<file path="config.mk">
export PLATFORM = asap7
export DESIGN_NAME = mem_port_arbiter
export DESIGN_NICKNAME = d
export VERILOG_FILES = /design/src/rtl/mem_port_arbiter_pkg.sv /design/src/rtl/mem_port_arbiter.sv
export SDC_FILE = /design/constraint.sdc
export NUM_CORES = 1
export LEC_CHECK = 0
export CORE_MARGIN = 2
export CORE_UTILIZATION = 40
export CORNER = WC
export CTS_BUF_LIST = BUFx8_ASAP7_75t_R BUFx16f_ASAP7_75t_R
export DETAILED_ROUTE_END_ITERATION = 7
export DONT_BUFFER_PORTS = 1
export SYNTH_ARGS = -nofsm -noshare
export SYNTH_HDL_FRONTEND = slang
export SYNTH_SLANG_ARGS = --single-unit
</file>
<file path="constraint.sdc">
# times in ps, capacitances in fF
create_clock -name clk -period 510 [get_ports clk]
set_clock_uncertainty 10 [all_clocks]
set_input_delay 0 -clock clk [delete_from_list [all_inputs] [get_ports clk]]
set_output_delay 0 -clock clk [all_outputs]
set_load 5 [all_outputs]
</file>
<file path="src/rtl/mem_port_arbiter_pkg.sv">
// Shared types and constants for the two-requester byte-memory arbiter.
package mem_port_arbiter_pkg;

    // Arbiter / byte sequencer states.
    typedef enum logic [1:0] {
        IDLE  = 2'd0,
        BYTE0 = 2'd1,
        BYTE1 = 2'd2,
        DONE  = 2'd3
    } arb_state_t;

    // Owner of the access currently in flight.
    typedef enum logic {
        REQ_IF = 1'b0,
        REQ_OP = 1'b1
    } req_sel_t;

    // Default number of back-to-back operand grants allowed while fetch waits.
    localparam int unsigned MAX_OP_BURST_DEFAULT = 2;

    // Width of a counter that must hold values 0..max_burst.
    function automatic int unsigned burst_cnt_width(input int unsigned max_burst);
        return (max_burst < 1) ? 1 : $clog2(max_burst + 1);
    endfunction

endpackage

</file>
<file path="src/rtl/mem_port_arbiter.sv">
// Arbitrates an instruction-fetch port and an operand port onto a single
// byte-wide memory, sequencing 16-bit words as two big-endian byte accesses.
module mem_port_arbiter
    import mem_port_arbiter_pkg::*;
#(
    parameter int unsigned MAX_OP_BURST = MAX_OP_BURST_DEFAULT
) (
    input  logic        clk,
    input  logic        reset_n,
    // instruction fetch port
    input  logic        if_req,
    input  logic [15:0] if_addr,
    output logic        if_gnt,
    output logic        if_done,
    output logic [15:0] if_rdata,
    // operand port
    input  logic        op_req,
    input  logic [15:0] op_addr,
    input  logic        op_we,
    input  logic        op_byte,
    input  logic [15:0] op_wdata,
    output logic        op_gnt,
    output logic        op_done,
    output logic        op_err,
    output logic [15:0] op_rdata,
    // byte memory port
    output logic        mem_en,
    output logic        mem_we,
    output logic [15:0] mem_addr,
    output logic [7:0]  mem_wdata,
    input  logic [7:0]  mem_rdata,
    output logic        busy
);

    localparam int unsigned     CW          = burst_cnt_width(MAX_OP_BURST);
    localparam logic [CW-1:0]   BURST_LIMIT = CW'(MAX_OP_BURST);

    arb_state_t     r_state;
    arb_state_t     w_next_state;
    req_sel_t       r_owner;
    logic [15:0]    r_addr;
    logic [15:0]    r_wdata;
    logic           r_we;
    logic           r_byte;
    logic [7:0]     r_hi;
    logic [CW-1:0]  r_burst;
    logic [15:0]    r_if_rdata;
    logic [15:0]    r_op_rdata;

    logic           w_arb_en;
    logic           w_op_wins;
    logic           w_if_wins;
    logic           w_op_odd;
    logic [15:0]    w_rdata;

    // Arbitration: operand first unless fetch has waited through a full burst.
    // Gated by reset_n so no grant or error can pulse while reset is held.
    always_comb begin
        w_arb_en  = reset_n && (r_state == IDLE);
        w_op_wins = w_arb_en && op_req && !(if_req && (r_burst >= BURST_LIMIT));
        w_if_wins = w_arb_en && if_req && !w_op_wins;
        w_op_odd  = w_op_wins && !op_byte && op_addr[0];
    end

    // State register.
    always_ff @(posedge clk or negedge reset_n) begin
        if (!reset_n) begin
            r_state <= IDLE;
        end else begin
            r_state <= w_next_state;
        end
    end

    // Next-state and per-state memory / handshake outputs.
    always_comb begin
        w_next_state = r_state;
        if_gnt       = 1'b0;
        op_gnt       = 1'b0;
        op_err       = 1'b0;
        if_done      = 1'b0;
        op_done      = 1'b0;
        mem_en       = 1'b0;
        mem_we       = 1'b0;
        mem_addr     = r_addr;
        mem_wdata    = r_wdata[7:0];
        busy         = (r_state != IDLE);
        case (r_state)
            IDLE: begin
                if_gnt = w_if_wins;
                op_gnt = w_op_wins;
                op_err = w_op_odd;
                if (w_if_wins || (w_op_wins && !w_op_odd)) begin
                    w_next_state = BYTE0;
                end
            end
            BYTE0: begin
                mem_en       = 1'b1;
                mem_we       = r_we;
                mem_wdata    = r_byte ? r_wdata[7:0] : r_wdata[15:8];
                w_next_state = r_byte ? DONE : BYTE1;
            end
            BYTE1: begin
                mem_en       = 1'b1;
                mem_we       = r_we;
                mem_addr     = r_addr + 16'd1;
                w_next_state = DONE;
            end
            DONE: begin
                if_done      = (r_owner == REQ_IF);
                op_done      = (r_owner == REQ_OP);
                w_next_state = IDLE;
            end
            default: begin
                w_next_state = IDLE;
            end
        endcase
    end

    // Latch the winning request's controls at grant time.
    always_ff @(posedge clk or negedge reset_n) begin
        if (!reset_n) begin
            r_owner <= REQ_IF;
            r_addr  <= '0;
            r_wdata <= '0;
            r_we    <= 1'b0;
            r_byte  <= 1'b0;
        end else if (w_op_wins) begin
            r_owner <= REQ_OP;
            r_addr  <= op_addr;
            r_wdata <= op_wdata;
            r_we    <= op_we;
            r_byte  <= op_byte;
        end else if (w_if_wins) begin
            r_owner <= REQ_IF;
            r_addr  <= if_addr & 16'hFFFE;
            r_we    <= 1'b0;
            r_byte  <= 1'b0;
        end
    end

    // Burst counter: counts operand grants that made a waiting fetch lose.
    always_ff @(posedge clk or negedge reset_n) begin
        if (!reset_n) begin
            r_burst <= '0;
        end else if (w_if_wins || ((r_state == IDLE) && !if_req)) begin
            r_burst <= '0;
        end else if (w_op_wins && if_req && (r_burst < BURST_LIMIT)) begin
            r_burst <= r_burst + 1'b1;
        end
    end

    // High byte arrives in BYTE1 (read data lags mem_en by one cycle).
    always_ff @(posedge clk or negedge reset_n) begin
        if (!reset_n) begin
            r_hi <= '0;
        end else if (r_state == BYTE1) begin
            r_hi <= mem_rdata;
        end
    end

    // Assembled read word; the low (or only) byte is live on mem_rdata in DONE.
    always_comb begin
        w_rdata = r_byte ? {8'h00, mem_rdata} : {r_hi, mem_rdata};
    end

    // Hold registers keep the last delivered word between completions.
    always_ff @(posedge clk or negedge reset_n) begin
        if (!reset_n) begin
            r_if_rdata <= '0;
            r_op_rdata <= '0;
        end else if (r_state == DONE) begin
            if (r_owner == REQ_IF) begin
                r_if_rdata <= w_rdata;
            end else begin
                r_op_rdata <= w_rdata;
            end
        end
    end

    // rdata is valid combinationally in the done cycle, then held.
    always_comb begin
        if_rdata = ((r_state == DONE) && (r_owner == REQ_IF)) ? w_rdata : r_if_rdata;
        op_rdata = ((r_state == DONE) && (r_owner == REQ_OP)) ? w_rdata : r_op_rdata;
    end

endmodule

</file>
; ---- Yosys cells after proc, flatten, opt, wreduce, memory -nomap -nowiden
; Cells that the tools add are included.
; W data, S select, Z words.
[word_totals]
word_cells = 71
reg_bits = 79
[classes]
addsub = 2
n_reduce_logical = 28
mux = 24
n_lt_le_gt_ge = 2
n_eq_ne = 4
bitwise_logic = 1
[op_table]
columns = cell, n
row1 = $mux W16, 6
row2 = $add A16 B1 Y16 const B, 1
row3 = $mux W8, 2
row4 = $logic_and A1 B1 Y1, 14
row5 = $mux W1, 12
row6 = $pmux W2 S4, 1
row7 = $mux W2, 3
row8 = $reduce_bool A2 Y1, 3
row9 = $logic_not A1 Y1, 5
row10 = $eq A2 B2 Y1 const B, 2
row11 = $reduce_and A2 Y1, 2
row12 = $add A2 B1 Y2 const B, 1
row13 = $eq A2 B1 Y1 const B, 1
row14 = $ge A2 B2 Y1 const B, 1
row15 = $logic_not A2 Y1, 1
row16 = $logic_or A1 B1 Y1, 2
row17 = $lt A2 B2 Y1 const B, 1
row18 = $ne A2 B1 Y1 const B, 1
row19 = $reduce_or A2 Y1, 1
row20 = $not A1 Y1, 1

; ---- Logic depth before layout (Yosys ltp)
; Gate-level depths: netlist (run 1).
[depth]
depth_word = 11
depth_mapped = 7
ltp_nobuf = 5

; ---- Worst setup path after synthesis (run 1)
; OpenSTA, ideal clock, no wires.
[synth_path]
path_kind = flip-flop to flip-flop
startpoint = register r_state[1]
endpoint = register r_if_rdata[10]
path_stages_with_launch = 7
synth_period_minus_slack_ps = 442.5
t_arrival_ps = 384.4
t_required_ps = 451.9
setup_ps = 48.1
path_buffers = 3
setup_slack_ps = 67.5
cell_sequence = DFFASRHQNx1 -> BUFx3 -> INVx1 -> AND3x1 -> BUFx2 -> BUFx2 -> AO21x1
[synth_between]
elab_chain_cells = 2
[synth_lines]
columns = item, line_no
row1 = from (decl), mem_port_arbiter.sv:38  ; arb_state_t r_state;
row2 = from (signal assigned), mem_port_arbiter.sv:70  ; r_state <= w_next_state;
row3 = $eq A2 B2 Y1, mem_port_arbiter.sv:171  ; end else if (r_state == DONE) begin
row4 = $reduce_and A2 Y1 (no line), -
row5 = to (signal assigned), mem_port_arbiter.sv:173  ; r_if_rdata <= w_rdata;
row6 = to (decl), mem_port_arbiter.sv:47  ; logic [15:0] r_if_rdata;
; No other way between the ends.
; A chain may end at the register's enable or synchronous reset.

; ---- Final worst setup path (run 1)
[layout_path]
startpoint = register r_addr[2]
endpoint = output mem_addr[7]
[layout_between]
elab_chain_cells = 2
[layout_lines]
columns = item, line_no
row1 = from (decl), mem_port_arbiter.sv:41  ; logic [15:0] r_addr;
row2 = from (signal assigned), mem_port_arbiter.sv:129  ; r_addr <= op_addr;
row3 = from (signal assigned), mem_port_arbiter.sv:135  ; r_addr <= if_addr & 16'hFFFE;
row4 = $add A16 B1 Y16, mem_port_arbiter.sv:105  ; mem_addr = r_addr + 16'd1;
row5 = $mux W16, mem_port_arbiter.sv:87  ; case (r_state)
row6 = to (decl), mem_port_arbiter.sv:29  ; output logic [15:0] mem_addr,
; No other way between the ends.

==> results.ini, run 1 <==
[logic_synthesis]
synth_sequential_area_ratio = 0.517
yosys_warnings = 1
syn-instance-count = 372
synth.top_cells.by_area = DFFASRHQNx1 52%, AO21x1 6.8%, NOR2x1 6.0%
post-synth-top-area-fraction = 0.517
cell_area_after_synthesis_sq_um = 57.9
synthFlopType = DFFASRHQNx1
synth_commonest_cells = 79 x DFFASRHQNx1, 45 x AO21x1, 40 x NOR2x1, 32 x AND2x2, 23 x NAND2x1
yosysUniqueCellTypes = 28
synth_area_per_cell_sq_um = 0.156
asyncSetResetFlopFracSynth = 1.00
synth_most_common_cell = DFFASRHQNx1
synth_largest_area_cell = DFFASRHQNx1
synth.ff_latch_count = 79

[hold_path]
hp-class = primary input to asynchronous set/reset pin

[pwr]
static_power_due_to_leakage_nw = 819
power.density_cell_area_nw_per_um2 = 12000
peakVddDrop_v = 0.00432

[clock_tree]
worst_setup_hold_path_clk_slew_ps = 24
clkSinkCount = 79
max-clock-path-buffers = 2
cts.root.buffer_cell = BUFx8
cts_buffers = 9
clock_latency_ps = 77
tritoncts = done
cts.htree.levels = 3

[routing]
wl_mm = 1.57
route.detailed.drc = 0
routed_via_density = 6.15
drt_antenna_net_count = 0
vias = 4720
wl_m2_um = 569
drt-wirelength-per-cell_um = 2.05
drt-initial-drc-count = 153
wl_m3_um = 742
drt_pass1_iterations = 4
m4RoutedLength_um = 163

[final_layout]
layout.area.seq_sq_um = 29.9
nNetsFinal = 738
postLayoutCoreUtil = 0.600
flow.area_growth_from_synthesis_pct = 43.6
n_antenna_cell = 0
final_layout_size_suffix_gt1_frac = 0.492
final.fill_count = 702
multiInputGateArea_sq_um = 24.7

[floorplanning]
initial_utilization = 0.418
die_w_um = 16.0
ioPinCount = 126
fp.dieArea_sq_um = 257
core_area_sq_um = 139
floorplan.die.height_um = 16.0
rows = 43

[global_routing]
wire_length_of_the_first_global_routing_pass_mm = 2.22
globalRouteOverflowTotal = 0
pin_count_of_the_biggest_net_entering_global_routing = 80
grt_pass1_vias = 4113
grt.total_usage = 0.0680

[timing]
timing.slew.headroom = 0.313
slew_viol_final = 0
finalHoldViolations = 1
finalCriticalPeriod_ps = 499
fmaxAchievable_mhz = 2000
finalSetupViolCount = 0
timing.setup.tns_ps = 0
min_period_over_period = 0.978
hold-worst-slack_ps = -1.76
worst-slew-pin-transition_ps = 220
finalWorstSetupSlack_ps = 11.1

[setup_path]
path_max_fanout = 5
timing.critical_path.arrival_ps = 489
end_kind = output pin
timing.critical_path.required_ps = 500
timing.critical_path.from_type = flip-flop
rr_worst_depth = 9
timing_worst_setup_path_type = flip-flop to output pin

[place]
place.port_buffers = 0
detailedPlace.worstSlack_ps = 43.9
final_wtd_congestion = 0.575
detailed_place_hpwl_um = 987

[run]
cap_violations = 0

[run_status]
failing_checks = hold timing
status = finished, violations left

==> report_power, final <==
part           total [mW]  internal, mW  switching, mW
Clock               0.108        0.0557         0.0525
Combinational       0.589         0.273          0.316
Sequential          0.296         0.248         0.0484
Total               0.994         0.576          0.417
==> registers in the layout (all words and copies together), names as in the netlist, 2 cells and up <==
register	cells
r_addr	16
r_if_rdata	16
r_op_rdata	16
r_wdata	16
r_hi	8
r_burst	2
r_state	2
==> cell usage in the layout (no fill, tap or decap) <==
master	count
AND2x2	31
OA21x2	18
INVx2	2
AO21x1	45
NAND3x1	1
AO22x1	5
TIEHIx1	79
BUFx5	1
OAI21x1	5
NOR3x1	1
NOR2x1	40
INVx5	1
AND3x1	13
NAND2x1	23
OA31x2	5
OR4x1	5
AOI21x1	8
BUFx2	210
BUFx4f	1
OR2x2	6
INVx3	3
BUFx8	12
AO221x1	8
BUFx3	12
INVx4	1
DFFASRHQNx1	79
AO32x1	1
OR3x1	7
OR5x1	4
XNOR2x2	2
BUFx6f	16
INVx1	22
AND2x4	1
AO211x2	1
XOR2x2	12
==> what timing repair did <==
action / CTS / global route
hold endpoints to repair: 141 / 34
setup buffers: 4 / 1
endpoints found under the setup margin: 12 / 5
hold buffers: 115 / 79
gates cloned: 0 / 0
pin swaps: 1 / 0
==> stage by stage <==
stage | power, mW | cell area, sq um | instances
final | 0.994 | 83.2 | 767
after global routing | 1.03 | 83.2 | 767
after CTS | 0.973 | 77.2 | 687
after detailed placement | 0.804 | 66.1 | 552
after global placement | 0.800 | 66.1 | 552
after floorplan | 0.701 | 61.3 | 450
==> cell type report <==
cell class	instances	area share
Clock buffer	10	0.0210
Clock inverter	6	0.00526
Inverter	23	0.0126
Multi-Input combinational cell	242	0.298
Sequential cell	79	0.360
Tap cell	86	0.0302
Tie cell	79	0.0415
Timing Repair Buffer	242	0.232
==> per-layer routing <==
layer	vias to the layer above	part of all wire	track usage
M5	0	0.060	0.0369
M2	2572	0.36	0.149
M1	1766	-	-
M7	-	0	0
M4	76	0.10	0.0294
M3	306	0.47	0.120
M6	0	0	0
==> worst paths after layout <==
check | startpoint | end | slack (ps)
setup / recovery | r_addr[2]$_DFFE_PN0P_ | mem_addr[7] | 11
hold / removal | reset_n | r_if_rdata[9]$_DFFE_PN0P_ | -2
setup reg to reg | r_state[1]$_DFFE_PN0P_ | r_addr[13]$_DFFE_PN0P_ | 24
hold reg to reg | r_op_rdata[13]$_DFFE_PN0P_ | r_op_rdata[13]$_DFFE_PN0P_ | 87
max in group asynchronous | reset_n | r_wdata[6]$_DFFE_PN0P_ | 410
min in group clk | if_addr[2] | r_addr[2]$_DFFE_PN0P_ | 3
==> logic make-up (layout without fill, tap and decap cells) <==
| family | count (synthesis) | in the layout | share of synthesized area |
|---|---|---|---|
| AND/OR/NAND/NOR | 132 | 132 | 0.205 |
| AO/OA/AOI/OAI | 96 | 96 | 0.182 |
| flip-flops | 79 | 79 | 0.517 |
| buffers and inverters | 50 | 281 | 0.0557 |
| XOR/XNOR | 14 | 14 | 0.0388 |
| other | 1 | 79 | 0.000755 |
==> critical path: stages (launching register included) <==
cell and delay [ps]:
DFFASRHQNx1 112, OR2x2 49, OR5x1 88, BUFx3 41
OR3x1 50, XOR2x2 70
No activity file was read; power rests on OpenSTA's default activity.
==> inputs of run 2 (changes only) <==
--- a/config.mk
+++ b/config.mk
@@ -6,11 +6,12 @@
 export NUM_CORES = 1
 export LEC_CHECK = 0
 export CORE_MARGIN = 2
-export CORE_UTILIZATION = 40
+export CORE_UTILIZATION = 50
 export CORNER = WC
 export CTS_BUF_LIST = BUFx8_ASAP7_75t_R BUFx16f_ASAP7_75t_R
 export DETAILED_ROUTE_END_ITERATION = 7
 export DONT_BUFFER_PORTS = 1
+export PLACE_DENSITY = 0.68
 export SYNTH_ARGS = -nofsm -noshare
 export SYNTH_HDL_FRONTEND = slang
 export SYNTH_SLANG_ARGS = --single-unit
==> results.ini, run 2 (synthesis results as in run 1) <==
[setup_path]
slowest_library_cell_on_the_worst_path = DFFASRHQNx1  ; unchanged
crit_path_max_delay_family = simple AND/OR/NAND/NOR gates  ; unchanged
timing_worst_setup_path_type = flip-flop to output pin  ; unchanged
path_max_fanout = 5  ; unchanged
timing.critical_path.arrival_ps = 487  ; was 489 ps
worstReg2RegStart = r_state[0]$_DFFE_PN0P_  ; was r_state[1]$_DFFE_PN0P_
cp_cell_sequence = OR2x2, OR5x1, BUFx3, OR3x1, XOR2x2  ; unchanged
timing.critical_path.from_type = flip-flop  ; unchanged
crit_buf_inv = 1  ; unchanged
timing.critical_path.slowest_cell_delay_ps = 104  ; was 112 ps
critPathLaunch = r_addr[3]$_DFFE_PN0P_  ; was r_addr[2]$_DFFE_PN0P_
end_kind = output pin  ; unchanged
timing.critical_path.required_ps = 500  ; about the same

[clock_tree]
clkSinkCount = 79  ; unchanged
cts_buffers = 9  ; unchanged
worst_setup_hold_path_clk_slew_ps = 24  ; about the same
tritoncts = done  ; unchanged
cts.htree.levels = 3  ; unchanged
max-clock-path-buffers = 2  ; unchanged
clock_latency_ps = 76  ; was 77 ps
cts.root.buffer_cell = BUFx8  ; unchanged

[hold_path]
hp-class = primary input to flip-flop  ; was primary input to asynchronous set/reset pin
hold_path_startpoint = op_req

[routing]
drt_pass1_iterations = 4  ; unchanged
wl_mm = 1.50  ; was 1.57 mm
drt-initial-drc-count = 168  ; was 153
route.detailed.drc = 0  ; unchanged
vias = 4735  ; was 4720
routed_via_density = 6.37  ; was 6.15
drt-wirelength-per-cell_um = 2.02  ; was 2.05 um
drt_antenna_net_count = 0  ; unchanged

[floorplanning]
ioPinCount = 126  ; unchanged
die_w_um = 14.8  ; was 16.0 um
initial_utilization = 0.514  ; was 0.418
core_area_sq_um = 113  ; was 139 sq um
rows = 39  ; was 43
fp.dieArea_sq_um = 218  ; was 257 sq um
floorplan.die.height_um = 14.8  ; was 16.0 um

[final_layout]
most-common-layout-cells = 204 x BUFx2, 79 x DFFASRHQNx1, 79 x TIEHIx1  ; was 210 x BUFx2, 79 x DFFASRHQNx1, 79 x TIEHIx1
final_area_sq_um = 81.2  ; was 83.2 sq um
flow.area_growth_from_synthesis_pct = 40.2  ; was 43.6%
postLayoutCoreUtil = 0.721  ; was 0.600
layout_commonest_cell = BUFx2  ; unchanged
final.fill_count = 527  ; was 702
final_cell_count_no_fill = 743  ; was 767
nNetsFinal = 722  ; was 738
n_antenna_cell = 0  ; unchanged
final_layout_size_suffix_gt1_frac = 0.480  ; was 0.492

[timing]
finalCriticalPeriod_ps = 497  ; was 499 ps
timing.setup.tns_ps = 0  ; unchanged
slew_viol_final = 0  ; unchanged
finalWorstSetupSlack_ps = 13.0  ; was 11.1 ps
min_period_over_period = 0.974  ; was 0.978
hold-worst-slack_ps = -1.24  ; was -1.76 ps
worst-slew-pin-transition_ps = 223  ; was 220 ps
finalHoldViolations = 1  ; unchanged
timing.slew.headroom = 0.303  ; was 0.313
fmaxAchievable_mhz = 2010  ; was 2000 MHz
finalSetupViolCount = 0  ; unchanged

[pwr]
power.density_cell_area_nw_per_um2 = 12000  ; about the same
static_power_due_to_leakage_nw = 783  ; was 819 nW
peakVddDrop_v = 0.00636  ; was 0.00432 V
total_power_mw = 0.974  ; was 0.994 mW

[run_status]
failing_checks = hold timing  ; unchanged
status = finished, violations left  ; unchanged

[place]
detailed_place_hpwl_um = 954  ; was 987 um
place_inst = 540  ; was 552
final_wtd_congestion = 0.568  ; was 0.575
detailedPlace.worstSlack_ps = 66.9  ; was 43.9 ps
placed_instance_area_sq_um = 65.1  ; was 66.1 sq um
place.port_buffers = 0  ; unchanged

[global_routing]
wire_length_of_the_first_global_routing_pass_mm = 2.16  ; was 2.22 mm
pin_count_of_the_biggest_net_entering_global_routing = 80  ; unchanged
grt.total_usage = 0.0772  ; was 0.0680
grt_pass1_vias = 4150  ; was 4113
globalRouteOverflowTotal = 0  ; unchanged

[run]
cap_violations = 0  ; unchanged

run 2: cell type report:
class,count,area (sq um),area share
Clock buffer,9,1.57,0.0194
Tie cell,79,3.46,0.0426
Multi-Input combinational cell,242,24.7,0.305
Clock inverter,7,0.481,0.00593
Timing Repair Buffer,226,17.6,0.217
Inverter,23,1.05,0.0129
Sequential cell,79,29.9,0.369
Tap cell,78,2.27,0.0280
run 2: per-layer routing:
metal  track usage  vias to the layer above  wire length, um
M7               0                        -                0
M4          0.0375                       88              197
M1               -                     1734                -
M3           0.143                      355              685
M6               0                        2                0
M5          0.0348                        2              104
M2           0.167                     2554              510
run 2: final timing paths:
check	endpoint	slack [ps]	cells after the start
worst max register to register	r_addr[4]$_DFFE_PN0P_	23	7
worst min register to register	r_owner$_DFFE_PN0P_	79	1
min in group asynchronous	r_op_rdata[3]$_DFFE_PN0P_	10	3
worst min-delay path	r_owner$_DFFE_PN0P_	-1	4
worst max-delay path	mem_addr[7]	13	5
max in group asynchronous	r_wdata[12]$_DFFE_PN0P_	420	3
run 2: worst register-to-register path: cells and delay by family (launching register included):
family          cells  stage delay, ps
compound gates      3             210
flops               1             121
buf+inv             3              75
simple gates        1              41
run 2: power breakdown:
group          internal [mW]  leakage (nW)  switching [mW]
combinational          0.261           557           0.312
clock                 0.0506          36.4          0.0512
sequential             0.248           189          0.0504
run 2: repair_timing:
action | 4_1_cts | 5_1_grt
hold endpoints to repair | 141 | 34
hold buffers | 115 | 66
pin swaps | 1 | 1
setup buffers | 3 | 3
setup endpoints to repair | 1 | 21
